File: src/rtl/rx_frame_controller.sv
// rtl/rx_frame_controller.sv - QPSK frame sequencer: lock tracking, frame admission, dibit packing, byte FIFO
module rx_frame_controller #(
  parameter int FRAME_SYMS  = 63,
  parameter int FIFO_DEPTH  = 32,
  parameter int SOF_TIMEOUT = 8191,
  parameter int LOCK_CNT    = 2
) (
  input  logic        clk,
  input  logic        rst,
  input  logic        en,
  input  logic        sof_pulse,
  input  logic        sym_valid,
  input  logic [1:0]  sym_data,
  output logic        out_valid,
  input  logic        out_ready,
  output logic [7:0]  out_data,
  output logic        out_last,
  output logic        locked,
  output logic [15:0] frame_cnt,
  output logic [15:0] drop_cnt
);

  localparam int BPF = (FRAME_SYMS + 3) / 4;
  localparam int AW  = $clog2(FIFO_DEPTH);
  localparam int CW  = AW + 1;
  localparam int SW  = $clog2(FRAME_SYMS + 1);
  localparam int TW  = $clog2(SOF_TIMEOUT + 1);
  localparam logic [CW-1:0] ADMIT_MAX = CW'(FIFO_DEPTH - BPF);
  localparam logic [CW-1:0] FULL_CNT  = CW'(FIFO_DEPTH);
  localparam logic [SW-1:0] LAST_IDX  = SW'(FRAME_SYMS - 1);
  localparam logic [TW-1:0] TIMEOUT   = TW'(SOF_TIMEOUT);
  localparam logic [7:0]    LOCK_THR  = 8'(LOCK_CNT - 1);

  typedef enum logic [1:0] {SEARCH, RECV, SKIP, GAP} state_t;

  state_t        state;
  logic [SW-1:0] sym_idx;
  logic [7:0]    pack;
  logic [TW-1:0] timer;
  logic [7:0]    good_cnt;

  logic [8:0]    mem [FIFO_DEPTH];
  logic [AW-1:0] wr_ptr;
  logic [AW-1:0] rd_ptr;
  logic [CW-1:0] count;

  logic          sof_ok, room, admit_recv, admit_skip;
  logic          recv_sym, byte_end, frame_end, push, pop;
  logic [SW-1:0] idx_eff;
  logic [7:0]    cur_byte;

  // Symbol index restarts at 0 on the admission cycle so a coincident symbol is symbol 0.
  always_comb begin
    sof_ok     = sof_pulse & en & ((state == SEARCH) | (state == GAP));
    room       = (count <= ADMIT_MAX);
    admit_recv = sof_ok & room;
    admit_skip = sof_ok & ~room;
    idx_eff    = ((state == RECV) | (state == SKIP)) ? sym_idx : '0;
    recv_sym   = sym_valid & ((state == RECV) | admit_recv);
    frame_end  = (idx_eff == LAST_IDX);
    byte_end   = (idx_eff[1:0] == 2'd3) | frame_end;
    cur_byte   = (idx_eff[1:0] == 2'd0) ? 8'h00 : pack;
    case (idx_eff[1:0])
      2'd0:    cur_byte[7:6] = sym_data;
      2'd1:    cur_byte[5:4] = sym_data;
      2'd2:    cur_byte[3:2] = sym_data;
      default: cur_byte[1:0] = sym_data;
    endcase
    push = recv_sym & byte_end;
    pop  = out_valid & out_ready;
  end

  always_ff @(posedge clk) begin
    if (!rst) begin
      state     <= SEARCH;
      sym_idx   <= '0;
      pack      <= '0;
      timer     <= '0;
      good_cnt  <= '0;
      locked    <= 1'b0;
      frame_cnt <= '0;
      drop_cnt  <= '0;
    end else begin
      if (recv_sym) pack <= cur_byte;
      case (state)
        SEARCH, GAP: begin
          if (sof_ok) begin
            state   <= room ? RECV : SKIP;
            sym_idx <= sym_valid ? SW'(1) : '0;
            if (admit_skip && drop_cnt != 16'hFFFF) drop_cnt <= drop_cnt + 16'd1;
            if (state == GAP) begin
              if (good_cnt >= LOCK_THR) locked <= 1'b1;
              if (good_cnt != 8'hFF) good_cnt <= good_cnt + 8'd1;
            end
          end else if (state == GAP) begin
            if (!en) begin
              state <= SEARCH;
            end else if (timer == TIMEOUT) begin
              state    <= SEARCH;
              locked   <= 1'b0;
              good_cnt <= '0;
            end else begin
              timer <= timer + 1'b1;
            end
          end
        end
        default: begin
          if (sym_valid) begin
            sym_idx <= sym_idx + 1'b1;
            if (frame_end) begin
              state <= GAP;
              timer <= '0;
              if (state == RECV) frame_cnt <= frame_cnt + 16'd1;
            end
          end
        end
      endcase
    end
  end

  // First-word fall-through byte FIFO; the last-byte tag rides in bit 8.
  always_ff @(posedge clk) begin
    if (!rst) begin
      wr_ptr <= '0;
      rd_ptr <= '0;
      count  <= '0;
    end else begin
      if (push) begin
        mem[wr_ptr] <= {frame_end, cur_byte};
        wr_ptr      <= wr_ptr + 1'b1;
      end
      if (pop) rd_ptr <= rd_ptr + 1'b1;
      count <= count + CW'(push) - CW'(pop);
    end
  end

  assign out_valid = (count != '0);
  assign out_data  = out_valid ? mem[rd_ptr][7:0] : 8'h00;
  assign out_last  = out_valid ? mem[rd_ptr][8] : 1'b0;

  always_ff @(posedge clk) begin
    if (rst) assert (!(push && !pop && count == FULL_CNT));
  end

endmodule

File: config.mk
export PLATFORM = asap7
export DESIGN_NAME = rx_frame_controller
export DESIGN_NICKNAME = d
export VERILOG_FILES = /design/src/rtl/rx_frame_controller.sv
export SDC_FILE = /design/constraint.sdc
export NUM_CORES = 1
export LEC_CHECK = 0
export BUFFER_PORTS_ARGS = -buffer_cell BUFx2_ASAP7_75t_R
export CAP_MARGIN = 25
export CORE_UTILIZATION = 38
export CORNER = TC
export CTS_CLUSTER_SIZE = 12
export DETAILED_ROUTE_END_ITERATION = 10
export REMOVE_ABC_BUFFERS = 1
export SYNTH_ARGS = -nofsm -noshare
export SYNTH_HDL_FRONTEND = slang
export SYNTH_SLANG_ARGS = --single-unit
File: constraint.sdc
# times in ps, capacitances in fF
create_clock -name clk -period 540 [get_ports clk]
set_input_delay 54 -clock clk [delete_from_list [all_inputs] [get_ports clk]]
set_output_delay 54 -clock clk [all_outputs]
set_load 2 [all_outputs]
# After elaboration in Yosys (flattened, before gate mapping)
# Memory sizes are Yosys's and may differ from the RTL's. A register that Yosys moved wholly into a read port is not among the register bits.
# Cells that the tools add are included.
[word_totals] reg_bits=86 output_inout_bits=43 ramBits=288 wordCells=116 memories=1 in_bits=8
[memory_table] memory="mem" depth=32 word_bits=9 read_ports=1 rd_ports_with_merged_regs=1 wr=1 line="42" text="logic [8:0] mem [FIFO_DEPTH];"
[op_classes] n_reduce_logical=17 order_cmp=2 n_mux=44 eq_ne=19 add_sub_neg=9 bitwise=13
[ops] cell="$mux W13" count=7
[ops] cell="$mux W8" count=8
[ops] cell="$add A16 B1 Y16 const B" count=2
[ops] cell="$mux W2" count=12
[ops] cell="$mux W6" count=4
[ops] cell="$ne A16 B16 Y1 const B" count=1
[ops] cell="$add A13 B1 Y13 const B" count=1
[ops] cell="$eq A13 B13 Y1 const B" count=1
[ops] cell="$mux W1" count=11
[ops] cell="$add A5 B1 Y5 const B" count=2
[ops] cell="$mux W5" count=2
[ops] cell="$ne A2 B2 Y1 const B" count=5
[ops] cell="$reduce_and A5 Y1" count=2
[ops] cell="$add A8 B1 Y8 const B" count=1
[ops] cell="$eq A2 B2 Y1 const B" count=4
[ops] cell="$ge A8 B1 Y1 const B" count=1
[ops] cell="$ne A8 B8 Y1 const B" count=1
[ops] cell="$reduce_and A4 Y1" count=2
[ops] cell="$reduce_bool A2 Y1" count=4
[ops] cell="$and A1 B1 Y1" count=7
[ops] cell="$add A6 B1 Y6" count=1
[ops] cell="$add A6 B1 Y6 const B" count=1
[ops] cell="$eq A6 B6 Y1 const B" count=1
[ops] cell="$le A6 B5 Y1 const B" count=1
[ops] cell="15 further kinds" count=22

# Longest topological paths before layout
# Gate-level depths: netlist (run 1).
[depth] depth_word=10 mapped_depth=14 ltp_nobuf=10

# Worst setup path before layout (run 1)
# Ideal clock, no wire load.
[synth_timing] kind="reg-to-reg" start="reg sym_idx[3]" end="reg count[4]" path_slack_ps=116.0 stages_incl_launch_ff=13 path_buffers=2 required_time_ps=522.8 synth_period_minus_slack_ps=424.0 setup_ps=17.2 t_arrival_ps=406.8 path_cell_list="DFFHQNx1 OR4x1 AND2x2 OR4x1 BUFx3 BUFx4f XOR2x2 NAND2x1 FAx1 NOR2x1 AO21x1 XNOR2x2 AND2x2"
[synth_via] elab_chain_len=6
[synth_lines] element="start, declared" line="37" text="logic [SW-1:0] sym_idx;"
[synth_lines] element="start signal, assigned" line="89" text="sym_idx <= sym_valid ? SW'(1) : '0;"
[synth_lines] element="start signal, assigned" line="109" text="sym_idx <= sym_idx + 1'b1;"
[synth_lines] element="$mux W6" line="58" text="idx_eff = ((state == RECV) | (state == SKIP)) ? sym_idx : '0;"
[synth_lines] element="$eq A6 B6 Y1" line="60" text="frame_end = (idx_eff == LAST_IDX);"
[synth_lines] element="$or A1 B1 Y1" line="61" text="byte_end = (idx_eff[1:0] == 2'd3) | frame_end;"
[synth_lines] element="$and A1 B1 Y1" line="69" text="push = recv_sym & byte_end;"
[synth_lines] element="$add A6 B1 Y6" line="133" text="count <= count + CW'(push) - CW'(pop);"
[synth_lines] element="$sub A6 B1 Y6" line="133"
[synth_lines] element="end signal, assigned" line="133"
[synth_lines] element="end, declared" line="45" text="logic [CW-1:0] count;"
# Every way passes these cells.
# A chain may end at the register's enable or synchronous reset.

==> parameters.txt, run 1 <==
Parameter                              Value

Outcome
  Run status    finished clean

Placement
  I/O Buffers    50
  Placed Instances    2316
  Cell area after placement    270.8 sq um
  DP HPWL    3547 um
  Gpl congestion    0.5748

Synth
  Post-synthesis instance total    2164
  Synthesis warning total    1
  Register area share after synthesis    between 40% and 50%
  Distinct cell type count after synthesis    36
  Post-Synthesis Cell Area    271.0 sq um
  Average cell area after synthesis    0.1252 sq um
  Register bit total from synthesis    379

Layout
  Post-layout instance count excluding filler cells    2360
  Synthesis-to-finish area growth    4.336%
  Most common cell after layout, fill and taps aside    NAND2x1
  Cell area after layout    282.8 sq um
  Antenna cell count    0
  Ratio of cells with drive above 1 in the final layout    32.26%
  Top library cells by usage in the layout, fill and taps aside    NAND2x1, DFFHQNx1, OA21x2
  Fill cells    approximately 3300
  Net count of the finished layout    2118

Global route
  Remaining global-route overflow    0
  M4 global-route usage    1.839%
  Gr busiest metal    M2
  Number of global-route vias before repair    approximately 16000
  First-pass GRT wire length    ~8600 um
  Total track usage    roughly 8.0%
  Routing usage on M3    16.11%
  M2 GRT Util    19.86%
  Largest net degree at the start of global routing    99

Clock network
  Clock transition time at the flip-flop clock pins of the worst setup and hold paths    12 ps
  Post-cts gate resize count    0
  Number of post-CTS setup repair buffers    0
  Clock root buffer    BUFx8
  Max Buffers Root-to-Sink    3
  CTS tree    built
  Number of H-tree levels    2
  Clock buffer count from CTS    37
  Clock net sink count    ~380
  Total of hold buffers inserted after clock tree synthesis    0
  Clock insertion delay at the later pin of the skew report    a little over 90 ps

Drt
  Wire length after detailed routing    5657 um
  Detailed-routing iteration count for the pre-antenna-repair pass    4
  Via count    18144
  DRT antenna net count    0
  Wire length per cell    ~2.4 um
  Number of vias per cell after detailed routing    7.688
  Number of DRC markers in iteration 0    422
  DRC violations left    0

STA
  Final critical delay including setup and external delays    530.1 ps
  Setup-failing EPs final    0
  Final slew viol count    0
  Normalized max-slew margin    35.11%
  Transition time at the pin with the least slew margin    207.6 ps
  Sum of negative setup slack    0 ps
  Setup Skew    8.837 ps
  Setup repair after global routing missed its margin    false
  Timing-limited maximum frequency    1.886 GHz
  Hold violation total from the final report    0
  Share of the cycle needed by the critical path after routing    a little over nine tenths

Critical path
  Standard cell with the maximum stage delay on the critical path    DFFHQNx3
  Category of the worst setup path capture point    output port
  Arrival time at the worst endpoint    476 ps
  Startpoint kind of the worst setup timing path    flop
  Critical path type    flop to output port
  Crit Path Max Fanout    86
  Worst reg-to-reg setup slack    106 ps
  Critical path buffers and inverters    2
  CP required    about 490 ps
  Top delay family on crit path    simple AND/OR/NAND/NOR gates
  Max incr delay on CP    99 ps
  CP Cell Sequence    BUFx24 -> OA211x2 -> OR3x1 -> AND3x1 -> OR3x1 -> AND3x1 -> BUFx2

Power and ir drop
  VDD IR max    4.156 mV
  Total Power Consumption    2.360 mW
  Static leakage    262.5 nW
  Pwr dens    8346 mW/mm^2

Die
  Initial Util    38.40%
  Full die area    824.0 sq um
  Rows    98
  Count of boundary I/O pins    51
  Area of the core    705.8 sq um
  Vert. Die Dim    28.71 um
  Width of the die    28.71 um

Min path
  Path category of the worst min-delay check    input port to flop

Run
  Number of violations of the max-capacitance limit    0
==> per-stage QoR <==
stage | util, % | worst slack [ps] | hold WS (ps)
6_report | 40.06 | 9.874 | 17.60
5_1_grt | 40.06 | 9.755 | 14.89
4_1_cts | 40.06 | 28.19 | 12.85
3_5_place_dp | 38.36 | 109.1 | 59.08
3_3_place_gp | 38.36 | 112.0 | 58.63
2_1_floorplan | - | -762.8 | 55.70
==> routing by layer <==
metal  share of wire (%)  routed length, um  up-vias
M1                     -                  -     7108
M2                    42               2373    10184
M3                    48               2717      758
M4                   8.0                453       94
M5                   2.0                112        0
M6                     0                  0        0
M7                     0                  0        -
==> sequential cells by signal (all words and copies together) (netlist names), named ones only <==
signal     flops
state          2
wr_ptr         5
sym_idx        6
timer         13
locked         1
frame_cnt     16
good_cnt       8
count          6
pack           8
drop_cnt      16
mem          288
rd_ptr         5
==> where the power goes <==
group	switching, mW	total (mW)	internal (mW)
clock network	0.315	0.780	0.464
registers	0.0437	0.925	0.881
logic	0.307	0.656	0.348
==> cells by family after synthesis <==
family / count (synthesis) / share of synthesized area [%]
simple gates: 761 / 25.09
compound gates: 610 / 23.68
buf+inv: 385 / 8.709
flops: 379 / 40.78
xor+xnor: 28 / 1.673
fa+ha+maj: 1 / 0.07531
==> layout make-up <==
cell class | instances | area [sq um] | share of cell area, %
inverters | 216 | 9.477 | 3.351
flip-flops and latches | 379 | 110.6 | 39.10
well taps | 246 | 7.173 | 2.537
repair buffers | 75 | 6.648 | 2.351
clock buffers | 44 | 12.01 | 4.249
multi-input cells | 1400 | 136.9 | 48.41
==> synthesized netlist by cell type <==
master | instances | area [sq um]
AND3x1 | 81 | 7.086
AND5x1 | 3 | 0.3499
BUFx4f | 18 | 2.100
OR4x1 | 21 | 2.143
AND2x2 | 36 | 3.149
BUFx2 | 112 | 8.165
OA22x2 | 1 | 0.1458
NOR3x2 | 1 | 0.2916
OR2x2 | 29 | 2.537
INVx1 | 215 | 9.404
BUFx3 | 31 | 2.712
OR5x1 | 13 | 1.516
AND4x1 | 6 | 0.6124
AOI22x1 | 1 | 0.1458
NOR2x1 | 26 | 2.274
OA211x2 | 165 | 19.25
AO21x1 | 97 | 8.486
AND2x4 | 1 | 0.1458
BUFx6f | 8 | 1.166
AOI211x1 | 2 | 0.3499
AO32x1 | 3 | 0.3499
AO22x1 | 3 | 0.3937
XNOR2x2 | 17 | 2.726
NAND3x1 | 1 | 0.1604
OR3x1 | 139 | 12.16
OAI21x1 | 27 | 3.149
AOI21x1 | 11 | 1.283
FAx1 | 1 | 0.2041
NAND2x1 | 400 | 34.99
AND3x2 | 1 | 0.1021
OA21x2 | 300 | 30.62
XNOR2x1 | 3 | 0.5249
DFFHQNx1 | 379 | 110.5
NOR3x1 | 3 | 0.4811
XOR2x2 | 8 | 1.283
INVx2 | 1 | 0.05832
==> path summary, 6_finish.rpt <==
kind | start | endpoint | cells past startpoint
worst max-delay path | flop | out_data[6] | 7
worst min-delay path | rst | good_cnt[1] | 2
worst max register to register | state[1] | mem[8][3] | 7
worst min register to register | timer[12] | timer[12] | 1
Power figures use the tool's default switching activity.
==> run 2, diff against run 1 <==
--- a/config.mk
+++ b/config.mk
@@ -7,6 +7,7 @@
 export LEC_CHECK = 0
 export BUFFER_PORTS_ARGS = -buffer_cell BUFx2_ASAP7_75t_R
 export CAP_MARGIN = 25
+export CORE_MARGIN = 0.75
 export CORE_UTILIZATION = 38
 export CORNER = TC
 export CTS_CLUSTER_SIZE = 12
==> parameters.txt, run 2 (synthesized netlist as in run 1, its figures left out) <==
Parameter                              Value

Critical path
  Worst reg-to-reg setup slack    95 ps (-11 ps)
  Max incr delay on CP    80 ps (-19 ps)
  Critical path type    flop to output port
  Critical register-to-register path endpoint    mem[14][2]
  Standard cell with the maximum stage delay on the critical path    DFFHQNx3
  Arrival time at the worst endpoint    472 ps (-4 ps)
  Cell depth of the worst flop-to-flop path    5 (-2)
  CP required    486 ps (about the same)
  CP Cell Sequence    BUFx6f -> OA211x2 -> OR3x1 -> AND3x1 -> OR3x1 -> AND3x1 -> BUFx2
  Critical path buffers and inverters    2 (unchanged)
  Startpoint kind of the worst setup timing path    flop
  Category of the worst setup path capture point    output port
  Critical R2R Launch    state[1]
  Crit Path Max Fanout    68 (-21%)
  Top delay family on crit path    simple AND/OR/NAND/NOR gates

Global route
  Largest net degree at the start of global routing    77 (-22%)
  Number of global-route vias before repair    16207 (-0.068%)
  Routing usage on M3    16.38% (+0.28 points)
  M4 global-route usage    1.863% (+0.024 points)
  Total track usage    8.490% (+0.44 points)
  First-pass GRT wire length    8746 um (+1.2%)
  M2 GRT Util    21.72% (+1.9 points)
  Remaining global-route overflow    0 (unchanged)
  Gr busiest metal    M2

Min path
  Hold path depth    2 (unchanged)
  Hold path startpoint    rst
  Worst Hold End    wr_ptr[0]
  Path category of the worst min-delay check    input port to flop

Clock network
  Clock net sink count    379 (unchanged)
  Clock root buffer    BUFx8
  Max Buffers Root-to-Sink    3 (unchanged)
  Clock transition time at the flip-flop clock pins of the worst setup and hold paths    12 ps (about the same)
  Clock buffer count from CTS    37 (unchanged)
  Number of H-tree levels    2 (unchanged)
  Clock insertion delay at the later pin of the skew report    92 ps (about the same)
  CTS tree    built
  Total of hold buffers inserted after clock tree synthesis    0 (unchanged)

STA
  Setup-failing EPs final    0 (unchanged)
  Share of the cycle needed by the critical path after routing    97.49% (-0.68 points)
  Transition time at the pin with the least slew margin    275.6 ps (+67.98 ps)
  Final critical delay including setup and external delays    526.5 ps (-3.668 ps)
  Timing-limited maximum frequency    1.899 GHz (+0.70%)
  Setup Skew    8.095 ps (-0.7423 ps)
  Setup repair after global routing missed its margin    false
  Post-Route Hold Slack    7.227 ps (-10.37 ps)
  Hold violation total from the final report    0 (unchanged)
  Final slew viol count    0 (unchanged)
  Normalized max-slew margin    13.87% (-21 points)

Layout
  Utilization after layout    40.09% (about the same)
  Ratio of cells with drive above 1 in the final layout    32.39% (+0.13 points)
  Most common cell after layout, fill and taps aside    NAND2x1
  Top library cells by usage in the layout, fill and taps aside    NAND2x1, DFFHQNx1, OA21x2
  Synthesis-to-finish area growth    4.411% (about the same)
  Most flop-heavy register    mem
  Registers with the highest flip-flop counts    mem: 288 flops, drop_cnt: 16 flops, frame_cnt: 16 flops
  Largest register FFs    288 (unchanged)
  Antenna cell count    0 (unchanged)
  Net count of the finished layout    2112 (-0.28%)
  Fill cells    3367 (+1.3%)
  Cell area after layout    283.0 sq um (about the same)

Placement
  Cell area after placement    269.7 sq um (-0.41%)
  DP HPWL    3478 um (-2.0%)
  I/O Buffers    50 (unchanged)
  Gpl congestion    0.5504 (-4.2%)

Drt
  Wire length after detailed routing    5741 um (+1.5%)
  M4 wire length    422 um (-6.8%)
  DRC violations left    0 (unchanged)
  Detailed-routing iteration count for the pre-antenna-repair pass    6 (+2)
  DRT antenna net count    0 (unchanged)
  Number of DRC markers in iteration 0    501 (+19%)
  Sum of M3 wire segment lengths after detailed routing    2697 um (-0.74%)
  M2 wire length    2512 um (+5.9%)
  Via count    18330 (+1.0%)
  Number of vias per cell after detailed routing    7.754 (+0.85%)
  Wire length per cell    2.429 um (+1.3%)

Power and ir drop
  Total Power Consumption    2.420 mW (+2.5%)
  Pwr dens    8550 mW/mm^2 (+2.4%)
  VDD IR max    3.388 mV (-18%)
  Static leakage    261.4 nW (-0.42%)

Run
  Number of violations of the max-capacitance limit    0 (unchanged)

Outcome
  Run status    finished clean

Die
  Full die area    795.6 sq um (-3.5%)
  Vert. Die Dim    28.21 um (-1.7%)
  Initial Util    38.40% (unchanged)
  Width of the die    28.21 um (-1.7%)
  Rows    98 (unchanged)
  Area of the core    705.8 sq um (unchanged)
  Count of boundary I/O pins    51 (unchanged)
run 2: cell types whose count changed in the layout (fill, tap and decap cells not counted), sizes merged:
cell	change
BUF	+3
INV	+1
run 2: metrics by stage:
step	cells	setup slack, ps	TNS [ps]
after CTS	2364	19.62	0
after detailed placement	2310	99.01	0
after global routing	2364	4.287	0
final	2364	13.54	0
after floorplan	1995	-762.8	-6182
after global placement	2310	103.0	0
run 2: cell type report:
class / instances / area [sq um] / share of cell area [%]
clock buffers: 53 / 13.17 / 4.652
clock inverters: 1 / 0.1458 / 0.05152
inverters: 216 / 9.492 / 3.354
multi-input cells: 1400 / 136.9 / 48.38
flip-flops and latches: 379 / 110.6 / 39.07
well taps: 246 / 7.173 / 2.535
repair buffers: 69 / 5.540 / 1.958
run 2: how the worst max path moves through the flow:
| stage | depth (start not counted) | startpoint | to | slack (ps) |
|---|---|---|---|---|
| 4_1_cts | 8 | flop | out_data[3] | 20 |
| 6_report | 7 | flop | out_data[2] | 14 |
| 2_1_floorplan | 6 | flop | out_data[3] | -763 |
| 5_1_grt | 8 | flop | out_data[3] | 4 |
| 3_5_place_dp | 7 | flop | out_data[1] | 99 |
| 3_3_place_gp | 7 | flop | out_data[1] | 103 |
run 2: report_power, final:
| part | internal [mW] | leakage [nW] | switching, mW |
|---|---|---|---|
| clock | 0.503 | 20.4 | 0.329 |
| combinational | 0.341 | 157 | 0.321 |
| sequential | 0.881 | 84.3 | 0.0437 |
| total | 1.73 | 261 | 0.694 |
run 2: repair_timing:
action,4_1_cts,5_1_grt
endpoints found under the setup margin,1,0
setup buffers,0,0
resized for setup,1,0
run 2: per-layer routing:
layer  share of wire [%]  up-vias
M7                     0        -
M6                     0        0
M5                   1.9        0
M4                   7.4      109
M3                    47      841
M2                    44    10274
M1                     -     7106
==> run 3, diff against run 2 <==
--- a/config.mk
+++ b/config.mk
@@ -13,6 +13,7 @@
 export CTS_CLUSTER_SIZE = 12
 export DETAILED_ROUTE_END_ITERATION = 10
 export REMOVE_ABC_BUFFERS = 1
+export SETUP_SLACK_MARGIN = 40.0
 export SYNTH_ARGS = -nofsm -noshare
 export SYNTH_HDL_FRONTEND = slang
 export SYNTH_SLANG_ARGS = --single-unit
==> parameters.txt, run 3 (synthesized netlist as in run 1, its figures left out) <==
Parameter                              Value

Outcome
  Run status    finished clean

Drt
  Wire length after detailed routing    5750 um (+0.16%)
  Detailed-routing iteration count for the pre-antenna-repair pass    6 (unchanged)
  Via count    18295 (-0.19%)
  Number of DRC markers in iteration 0    607 (+21%)
  Number of vias per cell after detailed routing    7.739 (-0.19%)
  DRC violations left    0 (unchanged)
  DRT antenna net count    0 (unchanged)
  Wire length per cell    2.432 um (+0.16%)

Critical path
  Max incr delay on CP    85 ps (+5 ps)
  Cell depth of the worst setup path    7 (unchanged)
  Arrival time at the worst endpoint    480 ps (+8 ps)
  Top delay family on crit path    simple AND/OR/NAND/NOR gates
  CP Cell Sequence    BUFx10 -> OA211x2 -> OR3x1 -> AND3x1 -> OR3x1 -> AND3x1 -> BUFx2
  Startpoint kind of the worst setup timing path    flop
  Category of the worst setup path capture point    output port
  Critical path type    flop to output port
  Standard cell with the maximum stage delay on the critical path    DFFHQNx3
  CP required    486 ps (about the same)
  Crit Path Max Fanout    76 (+12%)
  Cell depth of the worst flop-to-flop path    5 (unchanged)
  Critical path buffers and inverters    2 (unchanged)

Power and ir drop
  Total Power Consumption    2.423 mW (+0.15%)
  Static leakage    262.8 nW (+0.55%)
  VDD IR max    3.379 mV (-0.26%)
  Pwr dens    8548 mW/mm^2 (about the same)

Die
  Count of boundary I/O pins    51 (unchanged)
  Width of the die    28.21 um (unchanged)
  Rows    98 (unchanged)
  Initial Util    38.40% (unchanged)
  Full die area    795.6 sq um (unchanged)
  Area of the core    705.8 sq um (unchanged)
  Vert. Die Dim    28.21 um (unchanged)

Layout
  Utilization after layout    40.16% (+0.068 points)
  Registers with the highest flip-flop counts    mem: 288 flops, drop_cnt: 16 flops, frame_cnt: 16 flops
  Cell area after layout    283.5 sq um (+0.17%)
  Synthesis-to-finish area growth    4.588%
  Top library cells by usage in the layout, fill and taps aside    NAND2x1, DFFHQNx1, OA21x2
  Ratio of cells with drive above 1 in the final layout    32.44% (+0.047 points)
  Net count of the finished layout    2112 (unchanged)
  Largest register FFs    288 (unchanged)
  Most flop-heavy register    mem
  Antenna cell count    0 (unchanged)
  Post-layout instance count excluding filler cells    2364 (unchanged)
  Most common cell after layout, fill and taps aside    NAND2x1

Placement
  DP HPWL    3478 um (unchanged)
  Gpl congestion    0.5504 (unchanged)
  Placed Instances    2310 (unchanged)
  I/O Buffers    50 (unchanged)
  Cell area after placement    269.7 sq um (unchanged)

STA
  Setup-failing EPs final    0 (unchanged)
  Sum of negative setup slack    0 ps (unchanged)
  Hold violation total from the final report    0 (unchanged)
  Final critical delay including setup and external delays    534.4 ps (+7.957 ps)
  Timing-limited maximum frequency    1.871 GHz (-1.5%)
  Normalized max-slew margin    12.80% (-1.1 points)
  Setup repair after global routing missed its margin    true
  Share of the cycle needed by the critical path after routing    98.97% (+1.5 points)
  Transition time at the pin with the least slew margin    279.1 ps (+3.429 ps)
  Setup Skew    8.687 ps (+0.5919 ps)
  Final slew viol count    0 (unchanged)

Min path
  Path category of the worst min-delay check    input port to flop
  Hold path depth    2 (unchanged)

Global route
  Total track usage    8.491% (about the same)
  Number of global-route vias before repair    16207 (unchanged)
  Largest net degree at the start of global routing    77 (unchanged)
  First-pass GRT wire length    8747 um (about the same)
  Remaining global-route overflow    0 (unchanged)

Clock network
  Clock insertion delay at the later pin of the skew report    92 ps (about the same)
  Number of H-tree levels    2 (unchanged)
  Clock root buffer    BUFx8
  Max Buffers Root-to-Sink    3 (unchanged)
  CTS tree    built
  Clock net sink count    379 (unchanged)
  Clock buffer count from CTS    37 (unchanged)
  Total of hold buffers inserted after clock tree synthesis    0 (unchanged)
  Clock transition time at the flip-flop clock pins of the worst setup and hold paths    12 ps (about the same)
  Number of post-CTS setup repair buffers    0 (unchanged)

Run
  Number of violations of the max-capacitance limit    0 (unchanged)
[run 3: path summary, 6_finish.rpt]
check | startpoint | endpoint | slack, ps
setup / recovery | flop | out_data[1] | 6
hold / removal | rst | wr_ptr[0] | 8
setup reg to reg | state[1] | mem[14][2] | 94
hold reg to reg | timer[12] | timer[12] | 59
[run 3: layout make-up]
class | instances | area [sq um]
clock buffer | 53 | 13.17
sequential | 379 | 110.6
timing repair buffer | 69 | 5.978
inverter | 216 | 9.535
multi-input combinational | 1400 | 136.9
tap | 246 | 7.173
clock inverter | 1 | 0.1458
fill | 3363 | 422.4
[run 3: power breakdown]
group	switching [mW]	internal, mW	total, mW	leakage, nW
clock network	0.330	0.503	0.833	20.4
registers	0.0447	0.881	0.926	84.3
logic	0.321	0.344	0.665	158
[run 3: layer usage]
metal / vias up / global-route usage [%] / wire, um
M7: - / 0 / 0
M6: 0 / 0 / 0
M5: 0 / 1.437 / 106
M4: 94 / 1.863 / 410
M3: 811 / 16.38 / 2725
M2: 10283 / 21.72 / 2506
M1: 7107 / - / -
[run 3: worst register-to-register path: cells and delay by family, from the launching register on]
| kind | cells | stage delay (ps) |
|---|---|---|
| flops | 1 | 85 |
| xor+xnor | 1 | 67 |
| buf+inv | 1 | 81 |
| simple gates | 2 | 159 |
| compound gates | 1 | 43 |
[run 3: repair_timing]
| action | 4_1_cts | 5_1_grt |
|---|---|---|
| pin swaps | 0 | 6 |
| setup endpoints to repair | 9 | 9 |
| endpoints found under the hold margin | 0 | 0 |
| gates resized for setup | 5 | 12 |
[run 3: through the flow]
stage	hold WS (ps)	setup WS, ps
2_1_floorplan	55.70	-762.8
3_3_place_gp	58.70	103.0
3_5_place_dp	59.36	99.01
4_1_cts	2.388	40.46
5_1_grt	2.322	14.54
6_report	7.999	5.585
